### config.mk
export PLATFORM = ihp-sg13g2
export DESIGN_NAME = mult_seq
export DESIGN_NICKNAME = d
export VERILOG_FILES = /design/src/rtl/mult_seq.sv
export SDC_FILE = /design/constraint.sdc
export NUM_CORES = 1
export LEC_CHECK = 0
export BUFFER_PORTS_ARGS = -buffer_cell sg13g2_buf_4
export CORE_MARGIN = 20
export CORE_UTILIZATION = 56
export DETAILED_ROUTE_END_ITERATION = 12
export PLACE_DENSITY = 0.86
export SLEW_MARGIN = 25
export SYNTH_ARGS = -nofsm -noshare
export SYNTH_HDL_FRONTEND = slang
export SYNTH_SLANG_ARGS = --single-unit
### constraint.sdc
create_clock -name clock -period 1.7 [get_ports clock]
set_clock_uncertainty 0.2 [all_clocks]
set_input_delay 0.425 -clock clock [delete_from_list [all_inputs] [get_ports clock]]
set_output_delay 0.425 -clock clock [all_outputs]
set_load 0.03 [all_outputs]
### src/rtl/mult_seq.sv
// Shift-and-add multiplier driving an external addsub ALU: one ALU op per cycle, 3*L_DATA+popcount(b)+1 cycles to done.
// start is only accepted in IDLE and is never queued; EARLY_EXIT_EN ends the loop once the multiplier is exhausted.
module mult_seq #(
  parameter int L_DATA = 16
) (
  input  logic              clock,
  input  logic              reset,
  input  logic              start,
  input  logic [L_DATA-1:0] a,
  input  logic [L_DATA-1:0] b,
  output logic              busy,
  output logic              done,
  output logic [L_DATA-1:0] result,
  output logic              ovf,
  output logic [L_DATA-1:0] alu_op1,
  output logic [L_DATA-1:0] alu_op2,
  output logic [2:0]        alu_ctrl,
  input  logic [L_DATA-1:0] alu_out
);

  localparam int CW = (L_DATA > 1) ? $clog2(L_DATA) : 1;

  localparam logic [2:0] ALU_IDLE = 3'b000;
  localparam logic [2:0] ALU_ADD  = 3'b001;
  localparam logic [2:0] ALU_SHL  = 3'b100;
  localparam logic [2:0] ALU_SHR  = 3'b101;

  typedef enum logic [2:0] {
    S_IDLE,
    S_TEST,
    S_ADD,
    S_SHL,
    S_SHR,
    S_DONE
  } state_t;

  state_t            state_q, state_d;
  logic [L_DATA-1:0] mcand_q, mcand_d;
  logic [L_DATA-1:0] mplr_q, mplr_d;
  logic [L_DATA-1:0] acc_q, acc_d;
  logic [CW-1:0]     cnt_q, cnt_d;
  logic              ovf_r_q, ovf_r_d;
  logic [L_DATA-1:0] result_q, result_d;
  logic              ovf_q, ovf_d;

  always_ff @(posedge clock) begin
    if (reset) begin
      state_q  <= S_IDLE;
      mcand_q  <= '0;
      mplr_q   <= '0;
      acc_q    <= '0;
      cnt_q    <= '0;
      ovf_r_q  <= 1'b0;
      result_q <= '0;
      ovf_q    <= 1'b0;
    end else begin
      state_q  <= state_d;
      mcand_q  <= mcand_d;
      mplr_q   <= mplr_d;
      acc_q    <= acc_d;
      cnt_q    <= cnt_d;
      ovf_r_q  <= ovf_r_d;
      result_q <= result_d;
      ovf_q    <= ovf_d;
    end
  end

  always_comb begin
    state_d  = state_q;
    mcand_d  = mcand_q;
    mplr_d   = mplr_q;
    acc_d    = acc_q;
    cnt_d    = cnt_q;
    ovf_r_d  = ovf_r_q;
    result_d = result_q;
    ovf_d    = ovf_q;
    busy     = 1'b1;
    done     = 1'b0;
    alu_op1  = '0;
    alu_op2  = '0;
    alu_ctrl = ALU_IDLE;

    case (state_q)
      S_IDLE: begin
        busy = 1'b0;
        if (start) begin
          mcand_d = a;
          mplr_d  = b;
          acc_d   = '0;
          cnt_d   = '0;
          ovf_r_d = 1'b0;
          state_d = S_TEST;
        end
      end
      S_TEST: begin
`ifdef EARLY_EXIT_EN
        if (mplr_q == '0)    state_d = S_DONE;
        else if (mplr_q[0])  state_d = S_ADD;
        else                 state_d = S_SHL;
`else
        if (mplr_q[0]) state_d = S_ADD;
        else           state_d = S_SHL;
`endif
      end
      S_ADD: begin
        alu_op1  = acc_q;
        alu_op2  = mcand_q;
        alu_ctrl = ALU_ADD;
        acc_d    = alu_out;
        // a sum smaller than the old accumulator means the add carried out
        if (alu_out < acc_q) ovf_r_d = 1'b1;
        state_d  = S_SHL;
      end
      S_SHL: begin
        alu_op1  = mcand_q;
        alu_op2  = L_DATA'(1);
        alu_ctrl = ALU_SHL;
        mcand_d  = alu_out;
        // a multiplicand bit lost off the top still has multiplier bits left to weight it
        if (mcand_q[L_DATA-1] && ((mplr_q >> 1) != '0)) ovf_r_d = 1'b1;
        state_d  = S_SHR;
      end
      S_SHR: begin
        alu_op1  = mplr_q;
        alu_op2  = L_DATA'(1);
        alu_ctrl = ALU_SHR;
        mplr_d   = alu_out;
        cnt_d    = cnt_q + 1'b1;
        if (cnt_q == CW'(L_DATA - 1)) state_d = S_DONE;
        else                          state_d = S_TEST;
      end
      S_DONE: begin
        done     = 1'b1;
        result_d = acc_q;
        ovf_d    = ovf_r_q;
        state_d  = S_IDLE;
      end
      default: state_d = S_IDLE;
    endcase
  end

  assign result = result_q;
  assign ovf    = ovf_q;

endmodule

# After elaboration in Yosys (flattened, before gate mapping)
# Index checks and enable logic that the tools add are counted.
# word_totals
input_bits	51
wordCells	52
output_inout_bits	54
regBits	73
# op_classes
magnitude_cmp	1
n_reduce_logical	12
addsub	1
eq_ne	9
muxes	21
# op_table
op	count
one-hot mux 16 bit (2 select lines)	4
2-to-1 mux 16 bit	3
one-hot mux 16 bit (3 select lines)	1
< comparator 16 bit	1
nonzero test 16 bit	1
one-hot mux 3 bit (5 select lines)	1
one-hot mux 3 bit (3 select lines)	1
one-hot mux 4 bit (2 select lines)	1
== test 3 x 2 -> 1 bit, second input constant	2
== test 3 bit, second input constant	2
2-to-1 mux 1 bit	6
2-to-1 mux 3 bit	2
!= test 2 bit, second input constant	3
AND reduction 2 bit	3
nonzero test 2 bit	3
adder 4 x 1 -> 4 bit, second input constant	1
== test 4 bit, second input constant	1
2-to-1 mux 4 bit	1
AND reduction 4 bit	1
== test 3 x 1 -> 1 bit, second input constant	1
zero test 3 bit	1
one-hot mux 1 bit (3 select lines)	1
nonzero test 3 bit	1
OR reduction 2 bit	1
logical AND 1 bit	1

# Depth between registers and ports, before layout
# Gate-level depths: netlist of run 1.
# depth
depth_word	4
depth_mapped	10
ltp_nobuf	6

# Worst setup path before layout of run 1
# OpenSTA, ideal clock, no wires.
# synth_timing
kind	reg2out
startpoint	reg state_q[1]
endpoint	out alu_op2[0]
slack_ns	0.031
required_time_ns	1.075
path_stages_with_launch	8
path_buffers	3
t_arrival_ns	1.044
cell_sequence	dfrbpq_1 buf_16 nor2b_2 buf_8 nand2_2 buf_2 nand2_1 a21o_1
# synth_between
elab_chain_len	3
elab_cells_between_ends	5
cone_classes	eq/ne: 3; mux: 1; reduce/logical: 1
# synth_lines
element	line_no	source
start: declaration	37	state_t state_q, state_d;
start signal: assignment	57	state_q <= state_d;
== test 3 bit / == test 3 x 2 -> 1 bit (equally long branches)	83	case (state_q)
OR reduction 2 bit (no source line)	n/a	
one-hot mux 16 bit (2 select lines) *	83	
end: declaration	16	output logic [L_DATA-1:0] alu_op2,
# Every way passes the cells marked *; elsewhere a longest branch is shown, timed or not.

# Worst setup path in the final report of run 1
# layout_timing
startpoint	reg state_q[1]
endpoint	out alu_op1[1]
# layout_between
elab_chain_len	2
elab_cells_between_ends	4
cone_classes	eq/ne: 3; mux: 1
# layout_lines
element	line_no	source
== test 3 bit / == test 3 x 2 -> 1 bit (equally long branches)	83	
one-hot mux 16 bit (3 select lines) *	83	
end: declaration	15	output logic [L_DATA-1:0] alu_op1,
# Marks and branches as above.

==> results of run 1 <==
==> power by group through the flow <==
| stage | clock network (W) | logic, W | registers [W] |
|---|---|---|---|
| final | 0.00122 | 0.00204 | 0.00299 |
| after global routing | 0.00129 | 0.00218 | 0.00301 |
| after CTS | 0.00122 | 0.00181 | 0.00297 |
| after detailed placement | 0 | 0.00158 | 0.00298 |
| after global placement | 0 | 0.00152 | 0.00297 |
| after floorplan | 0 | 0.00127 | 0.00290 |
==> metrics by stage <==
step,util [%],setup slack [ns],power [W]
after floorplan,-,0.03120,0.004165
after global placement,73.28,0.1296,0.004494
after detailed placement,73.28,0.05480,0.004561
after CTS,80.19,-0.1500,0.005993
after global routing,81.51,-0.3327,0.006474
final,81.51,-0.2542,0.006242
==> kinds of logic after synthesis <==
group,count (synthesis),share of synthesized area [%]
mux,10,2.288
simple gates,251,25.94
other cells,2,0.1830
flops,73,45.09
buf+inv,52,7.343
compound gates,129,18.06
xor+xnor,6,1.098
==> final timing paths <==
path	from	to	slack [ns]	depth (start not counted)
worst max-delay path	state_q[1]	alu_op1[1]	-0.25	6
worst min-delay path	reset	state_q[2]	0.07	2
worst max register to register	state_q[1]	mplr_q[10]	0.07	11
worst min register to register	result[15]	result[15]	0.10	2
==> registers in the layout (all words and copies together), names as in the netlist <==
register and flops:
acc_q 16, mcand_q 16, mplr_q 16, result 16
cnt_q 4, state_q 3, ovf 1, ovf_r_q 1
==> cells in the final DEF (no fill, tap or decap), types with 4 or more instances in the layout <==
master / Yosys / routed
buf_8: 7 / 48
a22oi_1: 36 / 36
mux2_1: 10 / 10
nand3_1: 5 / 5
a221oi_1: 4 / 4
nand2_2: 1 / 17
nor2_1: 54 / 53
and2_2: 0 / 5
a21oi_1: 24 / 24
a21oi_2: 31 / 31
buf_4: 6 / 90
nor2_2: 16 / 17
tiehi: 1 / 73
buf_2: 13 / 7
buf_1: 14 / 54
nor3_1: 21 / 20
inv_1: 10 / 16
nand2_1: 98 / 82
dfrbpq_1: 73 / 70
nand2b_1: 15 / 15
o21ai_1: 32 / 32
and2_1: 20 / 15
nor2b_1: 11 / 10
xnor2_1: 4 / 4
==> routing by layer <==
metal   vias up  share of wire (%)  global-route usage [%]
Metal5        -               0.25                       0
Metal4       10                9.7                  0.6407
Metal3      336                 40                   16.04
Metal2     2148                 50                   29.22
Metal1     2224                  -                       -
==> cell type report <==
| cell class | instances | area (um^2) | share of cell area, % |
|---|---|---|---|
| clock inverters | 7 | 38.10 | 0.3477 |
| inverters | 11 | 67.13 | 0.6126 |
| clock buffers | 17 | 391.9 | 3.576 |
| multi-input cells | 396 | 3841 | 35.05 |
| tie cells | 74 | 537.1 | 4.901 |
| flip-flops and latches | 73 | 3582 | 32.68 |
| repair buffers | 182 | 2502 | 22.83 |
==> timing repair <==
item / 4_1_cts / 5_1_grt
setup buffers: 20 / 10
pin swaps: 4 / 9
endpoints found under the hold margin: 0 / 0
hold buffers: 0 / 0
endpoints found under the setup margin: 36 / 48
gates resized for setup: 58 / 28
==> summary.txt, run 1 <==
Status
  • Status: complete, but fails checks
  • Failing checks: fanout limit, setup timing

STA
  • Final Max Tran Viols: 0
  • RSZ-0062 raised after global routing: true
  • Fmax: 511.7 MHz
  • Max-fanout violation count: 1
  • Tmin final: 1.954 ns
  • Final Hold Fails: 0
  • Hold_ws: 0.06576 ns
  • Setup_tns: -5.064 ns
  • Setup violations, final: 33
  • Relative slew margins: 89.82%
  • Final period util: 115.0%
  • Least-Margin Pin Slew: 0.2551 ns
  • Setup ws final: -0.2542 ns

Final layout
  • ANT cells: 0
  • Share of layout cells above drive strength 1: 29.47%
  • Non-Filler Instances: 760
  • Total Nets Final: 806
  • Area delta synth->final: 38.15%
  • Final Cell Area: 10960 um^2
  • Fill cells: 476

Setup path
  • Worst-path maximum fanout: 7
  • Arr. time, crit path: 1.33 ns
  • Crit path kind: reg2out
  • Max stage delay cell, worst path: and2_2
  • Crit path cell chain: nor2b_2 -> and2_2 -> buf_8 -> nand2_1 -> o21ai_1 -> buf_4
  • CP peak stage delay: 0.21 ns
  • CP top delay family: simple AND/OR/NAND/NOR gates
  • CP Launch Type: flip-flop
  • Buf+Inv Stages, Crit Path: 2
  • CP required: 1.07 ns
  • CP endpoint kind: output port

Pwr
  • Internal power: 0.004375 W
  • Pwr Density: 569.6 nW/um^2
  • Leak pwr: 263.0 nW
  • P_sw: 0.001867 W
  • Clock share of power: 19.5%
  • Sw Share: 29.91%
  • Sequential share of power: 47.8%
  • Maximum VDD drop: 13.36 mV
  • Logic gate share of total power: 32.7%

Drt
  • Total number of vias: 4718
  • Initial DRT Pass Iterations: 4
  • Post-route DRC: 0
  • ANT nets after route: 0
  • Avg Vias per Cell: 6.208
  • Final WL: 21690 um
  • Initial drt markers: 489
  • WL/cell: 28.54 um
  • WL Metal2: 10780 um
  • Metal3 Routed Length: 8749 um
  • WL Metal4: 2107 um

Synth
  • FF+latch count, synth: 73
  • Synthesized cell area: 7933 um^2
  • Synth top cells by count: nand2_1 (98), dfrbpq_1 (73), nor2_1 (54)
  • Synth top area cells: dfrbpq_1 (45%), nand2_1 (9.0%), a21oi_2 (5.7%)
  • Avg Cell Area, Syn: 15.17 um^2
  • Sequential area share after synthesis: 45.09%
  • Synth warn: 1
  • Ys flop type: dfrbpq_1
  • Synth top area share: 45.09%
  • Cell with the most instances after synthesis: nand2_1
  • Post-synthesis cell count: 523
  • Cell variety after synth: 34
  • Yosys top cell by area: dfrbpq_1

Clock network
  • CTS tree: built
  • Clock sinks: 73
  • Clock Tree Buf Depth: 2
  • Worst skew pair latency: 0.34 ns
  • Cts bufs inserted: 17
  • Htree depth: 4
  • Clk root buf: buf_4
  • Clock transition at the registers of the reported paths: 0.03 ns

Global routing
  • GR Overflow Total: 0
  • Largest net degree at the start of global routing: 17
  • Total GRT Usage: 11.06%
  • Vias in the first global route: 4400
  • First-pass GRT wire length: 31620 um
  • Antenna violations before repair: 0

Floorplan
  • Starting Density: 59.00%
  • Core footprint: 13440 um^2
  • Tapcells: 0
  • IO Count: 105
  • Die W: 159.0 um
  • Row count: 30
  • Die Y: 159.0 um
  • Die area: 25290 um^2

Placed design
  • Placed Cells: 711
  • PortBufs: 103
  • Placement Cell Area: 9852 um^2
  • Final GP Congestion: 0.5535
  • Post-DP HPWL: 15520 um

Flow run
  • Max Cap Viol: 0

Min path
  • Hold crit path type: in2reg
Note: power is estimated with default switching activity, not from simulation.
==> run 2, diff against run 1 <==
ABC_AREA = 1   (was unset)
CORE_UTILIZATION = 55   (was 56)
PLACE_DENSITY = 0.8   (was 0.86)
SLEW_MARGIN = 20   (was 25)
==> run 2 against run 1 <==
Against the previous run: sequential power down 13%; routed wire length down 8.6%; the run still ends with fanout limit, setup timing unresolved; cell count up 7.9%; highest routed layer unchanged.
==> summary.txt, run 2 <==
Global routing
  • Total GRT Usage: 11.07% (about the same)
  • GR Overflow Total: 0 (unchanged)
  • GR Util Metal4: 0.5508% (-0.090 points)
  • Global route hottest layer: Metal2
  • Vias in the first global route: 4503 (+2.3%)
  • First-pass GRT wire length: 30010 um (-5.1%)
  • Largest net degree at the start of global routing: 17 (unchanged)
  • Antenna violations before repair: 0 (unchanged)
  • Metal3 usage: 17.03% (+0.98 points)
  • Routing usage on Metal2: 28.07% (-1.2 points)

STA
  • Relative slew margins: 89.70% (-0.13 points)
  • Final Hold Fails: 0 (unchanged)
  • Tmin final: 1.895 ns (-0.05946 ns)
  • Max-fanout violation count: 1 (unchanged)
  • Setup violations, final: 34 (+3.0%)
  • Setup ws final: -0.1948 ns (+0.05946 ns)
  • RSZ-0062 raised after global routing: true
  • Fmax: 527.8 MHz (+3.1%)
  • Least-Margin Pin Slew: 0.2583 ns (+0.003176 ns)
  • Final period util: 111.5% (-3.5 points)
  • Final Max Tran Viols: 0 (unchanged)

Pwr
  • Sw Share: 21.59% (-8.3 points)
  • Sequential share of power: 56.9% (+9.1 points)
  • Internal power: 0.003567 W (-18%)
  • Pwr Density: 411.6 nW/um^2 (-28%)
  • Maximum VDD drop: 5.231 mV (-61%)
  • P_sw: 0.0009821 W (-47%)
  • Leak pwr: 228.2 nW (-13%)
  • Logic gate share of total power: 16.6% (-16 points)
  • Overall power: 0.004550 W (-27%)
  • Clock share of power: 26.5% (+7.0 points)

Synth
  • FF+latch count, synth: 73 (unchanged)
  • Ys flop type: dfrbpq_1
  • Post-synthesis cell count: 562 (+7.5%)
  • Synth top area share: 47.90% (+2.8 points)
  • Yosys top cell by area: dfrbpq_1
  • Synth top area cells: dfrbpq_1 (48%), nand2_1 (13%), a21oi_1 (10%)
  • Avg Cell Area, Syn: 13.29 um^2 (-12%)
  • Cell with the most instances after synthesis: nand2_1
  • Synthesized cell area: 7466 um^2 (-5.9%)
  • Cell variety after synth: 25 (-26%)
  • Sequential area share after synthesis: 47.90% (+2.8 points)
  • Synth top cells by count: nand2_1 (135), a21oi_1 (86), o21ai_1 (77)
  • Synth warn: 1 (unchanged)

Drt
  • Post-route DRC: 0 (unchanged)
  • WL/cell: 24.17 um (-15%)
  • Initial drt markers: 322 (-34%)
  • Total number of vias: 4549 (-3.6%)
  • Avg Vias per Cell: 5.548 (-11%)
  • Initial DRT Pass Iterations: 5 (+1)
  • WL Metal4: 985 um (-53%)
  • ANT nets after route: 0 (unchanged)
  • Metal3 Routed Length: 8583 um (-1.9%)
  • Final WL: 19820 um (-8.6%)
  • WL Metal2: 10230 um (-5.2%)

Final layout
  • ANT cells: 0 (unchanged)
  • Most common cell after layout, fill and taps aside: nand2_1
  • Total Nets Final: 866 (+7.4%)
  • Non-Filler Instances: 820 (+7.9%)
  • Share of layout cells above drive strength 1: 24.88% (-4.6 points)
  • Fill cells: 522 (+9.7%)
  • Area delta synth->final: 48.04%
  • Commonest cells after routing, fill and taps aside: nand2_1 (115), buf_4 (89), a21oi_1 (86), o21ai_1 (77), tiehi (73)

Floorplan
  • Row count: 30 (unchanged)
  • Die area: 24500 um^2 (-3.1%)
  • Tapcells: 0 (unchanged)
  • Die Y: 156.5 um (-1.6%)
  • Starting Density: 56.68% (-2.3 points)
  • Core footprint: 13170 um^2 (-2.0%)
  • IO Count: 105 (unchanged)
  • Die W: 156.5 um (-1.6%)

Setup path
  • Crit path kind: reg2out
  • CP top delay family: buffers and inverters
  • CP peak stage delay: 0.21 ns (about the same)
  • Crit path cell chain: inv_4 -> nor2_2 -> inv_2 -> nor2_2 -> buf_8 -> buf_8 -> nand2_2 -> nand3_1 -> buf_4
  • CP required: 1.07 ns (about the same)
  • Arr. time, crit path: 1.27 ns (-0.06 ns)
  • Worst-path maximum fanout: 6 (-1)
  • CP Launch Type: flip-flop
  • CP endpoint kind: output port
  • Buf+Inv Stages, Crit Path: 5 (+3)
  • Max stage delay cell, worst path: dfrbpq_2

Status
  • Status: complete, but fails checks
  • Failing checks: fanout limit, setup timing

Min path
  • Hold crit path type: in2reg

Clock network
  • Hold buffer count at cts: 0 (unchanged)
  • Worst skew pair latency: 0.34 ns (about the same)
  • Clk root buf: buf_4
  • CTS tree: built
  • Clock sinks: 73 (unchanged)
  • Clock Tree Buf Depth: 2 (unchanged)
  • Clock transition at the registers of the reported paths: 0.04 ns (about the same)
  • Cts bufs inserted: 17 (unchanged)
  • Htree depth: 4 (unchanged)

Placed design
  • Placed Cells: 763 (+7.3%)
  • Final GP Congestion: 0.5072 (-8.4%)
  • Worst slack after detailed placement: -0.001913 ns (-0.05671 ns)
  • Post-DP HPWL: 15100 um (-2.7%)
  • PortBufs: 103 (unchanged)

Flow run
  • Max Cap Viol: 0 (unchanged)
[run 2: cell count changes in the layout (fill, tap and decap cells not counted), sizes merged, moves of 16 or more]
cell / previous run / this run
inv: 18 / 74
o21ai: 32 / 77
nand2: 99 / 137
a21oi: 55 / 87
a22oi: 36 / 8
nor2: 70 / 42
and2: 20 / 0
nor3: 22 / 6
[run 2: timing repair]
| item | CTS | global route |
|---|---|---|
| resized for setup | 74 | 37 |
| endpoints found under the setup margin | 35 | 63 |
| gates cloned | 0 | 0 |
| setup buffers | 32 | 13 |
| hold endpoints to repair | 0 | 0 |
| pin swaps | 7 | 17 |
[run 2: per-layer routing]
layer	share of wire, %	vias to the layer above
Metal2	52	2045
Metal1	-	2334
Metal5	0.12	-
Metal4	5.0	4
Metal3	43	166
[run 2: path summary, 6_finish.rpt]
path	startpoint	end	slack, ns	cells after the start
setup / recovery	state_q[1]	alu_op1[13]	-0.19	9
hold / removal	reset	acc_q[0]	0.05	2
setup reg to reg	state_q[2]	mcand_q[2]	0.06	11
hold reg to reg	mplr_q[15]	mplr_q[15]	0.11	2
[run 2: layout make-up]
class / count / area [um^2] / area share, %
clock buffer: 17 / 391.9 / 3.546
clock inverter: 7 / 38.10 / 0.3447
inverter: 67 / 393.7 / 3.562
multi-input combinational: 386 / 3386 / 30.63
sequential: 73 / 3580 / 32.39
tie: 74 / 537.1 / 4.859
timing repair buffer: 196 / 2727 / 24.67
[run 2: power by group through the flow]
stage / Sequential, W / Combinational (W) / Clock (W)
after floorplan: 0.00258 / 0.000355 / 0
after global placement: 0.00260 / 0.000575 / 0
after detailed placement: 0.00260 / 0.000589 / 0
after CTS: 0.00258 / 0.000699 / 0.00122
after global routing: 0.00260 / 0.000821 / 0.00128
final: 0.00259 / 0.000755 / 0.00121
[run 2: cell families (layout without fill, tap and decap cells)]
family	after synthesis	after routing	share of synthesized area (%)
simple gates	213	213	21.90
compound gates	172	172	21.16
buf+inv	101	287	8.652
flops	73	73	47.90
other cells	2	74	0.1944
xor+xnor	1	1	0.1944
[run 2: worst register-to-register path: stages, from the launching register on]
cell	delay (ns)
dfrbpq_1	0.19
buf_1	0.12
nor2_2	0.12
nand2_2	0.07
or2_1	0.14
nand2_2	0.08
inv_4	0.06
a21oi_2	0.16
buf_1	0.13
buf_8	0.09
o21ai_1	0.07
a21oi_1	0.08
[run 2: stage by stage]
step / hold WS [ns] / TNS [ns] / cell area, um^2 / util, %
finish: 0.04816 / -4.811 / 11050 / 83.91
global route: 0.02850 / -7.391 / 11050 / 83.91
CTS: 0.03123 / -4.709 / 10830 / 82.19
detailed placement: 0.09567 / -0.001913 / 9722 / 73.80
global placement: 0.07476 / 0 / 9722 / 73.80
floorplan: 0.06455 / 0 / 7989 / -
==> run 3, diff against run 2 <==
CORE_UTILIZATION = 50   (was 55)
PLACE_DENSITY = unset   (was 0.8)
PLACE_DENSITY_LB_ADDON = 0.05   (was unset)
clock period = 1.52 ns   (was 1.7 ns; I/O delays follow)
==> run 3 against run 2 <==
Against the previous run: highest routed layer unchanged; sequential share of layout area fell by 0.64 points; global-route usage shrank 1.2 points; non-clock buffer count increased by 5; hold slack worse by 0.0080 ns; total power grew 13%; the run still ends with fanout limit, setup timing unresolved; sequential power rose by 12%; combinational power increased by 19%; cell count rose by 0.61%.
==> summary.txt, run 3 (synthesized netlist as in run 2, its figures left out) <==
STA
  • RSZ-0062 raised after global routing: true
  • Tmin final: 1.945 ns
  • Hold_ws: 0.04012 ns (-0.008042 ns)
  • Setup ws final: -0.4247 ns (-0.2299 ns)
  • Final Hold Fails: 0 (unchanged)
  • Fmax: 514.2 MHz
  • Max-fanout violation count: 1 (unchanged)
  • Relative slew margins: 92.43% (+2.7 points)
  • Final period util: 127.9%
  • Setup_tns: -11.52 ns (-6.714 ns)
  • Setup violations, final: 51 (+50%)
  • Final Max Tran Viols: 0 (unchanged)
  • Least-Margin Pin Slew: 0.1898 ns (-0.06856 ns)

Clock network
  • Worst skew pair latency: 0.33 ns (about the same)
  • CTS tree: built
  • Clk root buf: buf_4
  • Clock transition at the registers of the reported paths: 0.03 ns (about the same)
  • Cts bufs inserted: 17 (unchanged)
  • Htree depth: 4 (unchanged)
  • Clock sinks: 73 (unchanged)
  • Clock Tree Buf Depth: 2 (unchanged)

Final layout
  • Most common cell after layout, fill and taps aside: nand2_1
  • Total Nets Final: 871 (+0.58%)
  • Fill cells: 615 (+18%)
  • Share of layout cells above drive strength 1: 27.15% (+2.3 points)
  • Commonest cells after routing, fill and taps aside: nand2_1 (115), buf_4 (89), a21oi_1 (86), o21ai_1 (77), tiehi (73)
  • Final core utilization: 78.96% (-5.0 points)
  • Area delta synth->final: 51.08%
  • ANT cells: 0 (unchanged)

Floorplan
  • Core footprint: 14290 um^2 (+8.5%)
  • IO Count: 105 (unchanged)
  • Die Y: 162.2 um (+3.6%)
  • Die area: 26310 um^2 (+7.4%)
  • Starting Density: 52.26% (-4.4 points)
  • Tapcells: 0 (unchanged)
  • Die W: 162.2 um (+3.6%)
  • Row count: 31 (+3.3%)

Global routing
  • GR Overflow Total: 0 (unchanged)
  • Total GRT Usage: 9.911% (-1.2 points)
  • Antenna violations before repair: 0 (unchanged)
  • Largest net degree at the start of global routing: 17 (unchanged)
  • First-pass GRT wire length: 29380 um (-2.1%)
  • Vias in the first global route: 4528 (+0.56%)

Setup path
  • CP peak stage delay: 0.20 ns (about the same)
  • Buf+Inv Stages, Crit Path: 7 (+2)
  • Worst-path maximum fanout: 7 (+1)
  • CP required: 0.94 ns (-0.13 ns)
  • CP top delay family: buffers and inverters
  • WP depth: 11 (+2)
  • Crit path kind: reg2out
  • R2R cell count: 15 (+4)
  • Crit path cell chain: inv_4 -> nor2_2 -> buf_2 -> inv_4 -> buf_2 -> nor2_2 -> buf_8 -> buf_16 -> nand2_1 -> nand3_1 -> buf_4
  • Arr. time, crit path: 1.36 ns (+0.09 ns)
  • CP endpoint kind: output port
  • CP Launch Type: flip-flop
  • Max stage delay cell, worst path: dfrbpq_2

Min path
  • Hold crit path type: in2reg
  • Worst hold stages: 3 (+1)

Placed design
  • Worst slack after detailed placement: -0.02206 ns (-0.02015 ns)
  • Final GP Congestion: 0.5243 (+3.4%)
  • PortBufs: 103 (unchanged)
  • Post-DP HPWL: 15100 um (about the same)

Drt
  • Post-route DRC: 0 (unchanged)
  • Final WL: 19460 um (-1.8%)
  • Metal3 Routed Length: 8558 um (-0.29%)
  • Initial DRT Pass Iterations: 4 (-1)
  • WL/cell: 23.58 um (-2.4%)
  • WL Metal4: 969 um (-1.6%)
  • WL Metal2: 9907 um (-3.1%)
  • ANT nets after route: 0 (unchanged)
  • Total number of vias: 4414 (-3.0%)
  • Avg Vias per Cell: 5.350 (-3.6%)
  • Initial drt markers: 280 (-13%)

Pwr
  • Leak pwr: 287.0 nW (+26%)
  • Maximum VDD drop: 7.671 mV (+47%)
  • Pwr Density: 454.7 nW/um^2 (+10%)

Flow run
  • Max Cap Viol: 0 (unchanged)

Status
  • Status: complete, but fails checks
  • Failing checks: fanout limit, setup timing
-- run 3: cell types whose count changed in the layout (fill, tap and decap cells not counted), moves of 2 or more --
cell / previous run / this run
buf_1: 65 / 49
buf_16: 3 / 6
buf_8: 49 / 51
buf_2: 7 / 22
-- run 3: layout make-up --
class / count / area (um^2) / share of cell area, %
clock buffers: 17 / 391.9 / 3.474
clock inverters: 7 / 38.10 / 0.3378
tie cells: 74 / 537.1 / 4.761
repair buffers: 201 / 2947 / 26.12
multi-input cells: 386 / 3375 / 29.92
flip-flops and latches: 73 / 3582 / 31.75
inverters: 67 / 410.1 / 3.635
-- run 3: worst reg2reg max path, delay by kind of cell, from the launching register on --
| family | cells | stage delay [ns] |
|---|---|---|
| AOI/OAI and AO/OA | 3 | 0.30 |
| buffers and inverters | 10 | 0.67 |
| DFF | 1 | 0.20 |
| and+or+nand+nor | 2 | 0.12 |
-- run 3: repair_timing --
action	CTS	global route
setup endpoints to repair	38	81
setup buffers	25	8
pin swaps	10	32
resized for setup	69	52
hold endpoints to repair	4	0
hold buffers	1	0
-- run 3: path summary, 6_finish.rpt --
path / from / to / slack [ns]
max: state_q[1] / alu_op1[15] / -0.42
max reg2reg: state_q[1] / mcand_q[2] / -0.11
min: alu_out[0] / acc_q[0] / 0.04
min reg2reg: mplr_q[1] / mplr_q[1] / 0.11
-- run 3: through the flow --
stage	instance area [um^2]	std cells	power, W
floorplan	7991	634	0.003282
global placement	9903	776	0.003612
detailed placement	9903	776	0.003631
CTS	10970	826	0.005067
global route	11280	825	0.005316
finish	11280	825	0.005129
-- run 3: metal layers --
layer,GRT usage [%],vias up,share of wire [%]
Metal1,-,2339,-
Metal2,24.50,1938,51
Metal3,16.12,135,44
Metal4,0,2,5.0
Metal5,0,-,0.10
-- run 3: report_power, final --
part / internal, W / switching [W]
sequential: 0.00281 / 0.0000827
clock: 0.000805 / 0.000530
combinational: 0.000419 / 0.000479
total: 0.00404 / 0.00109
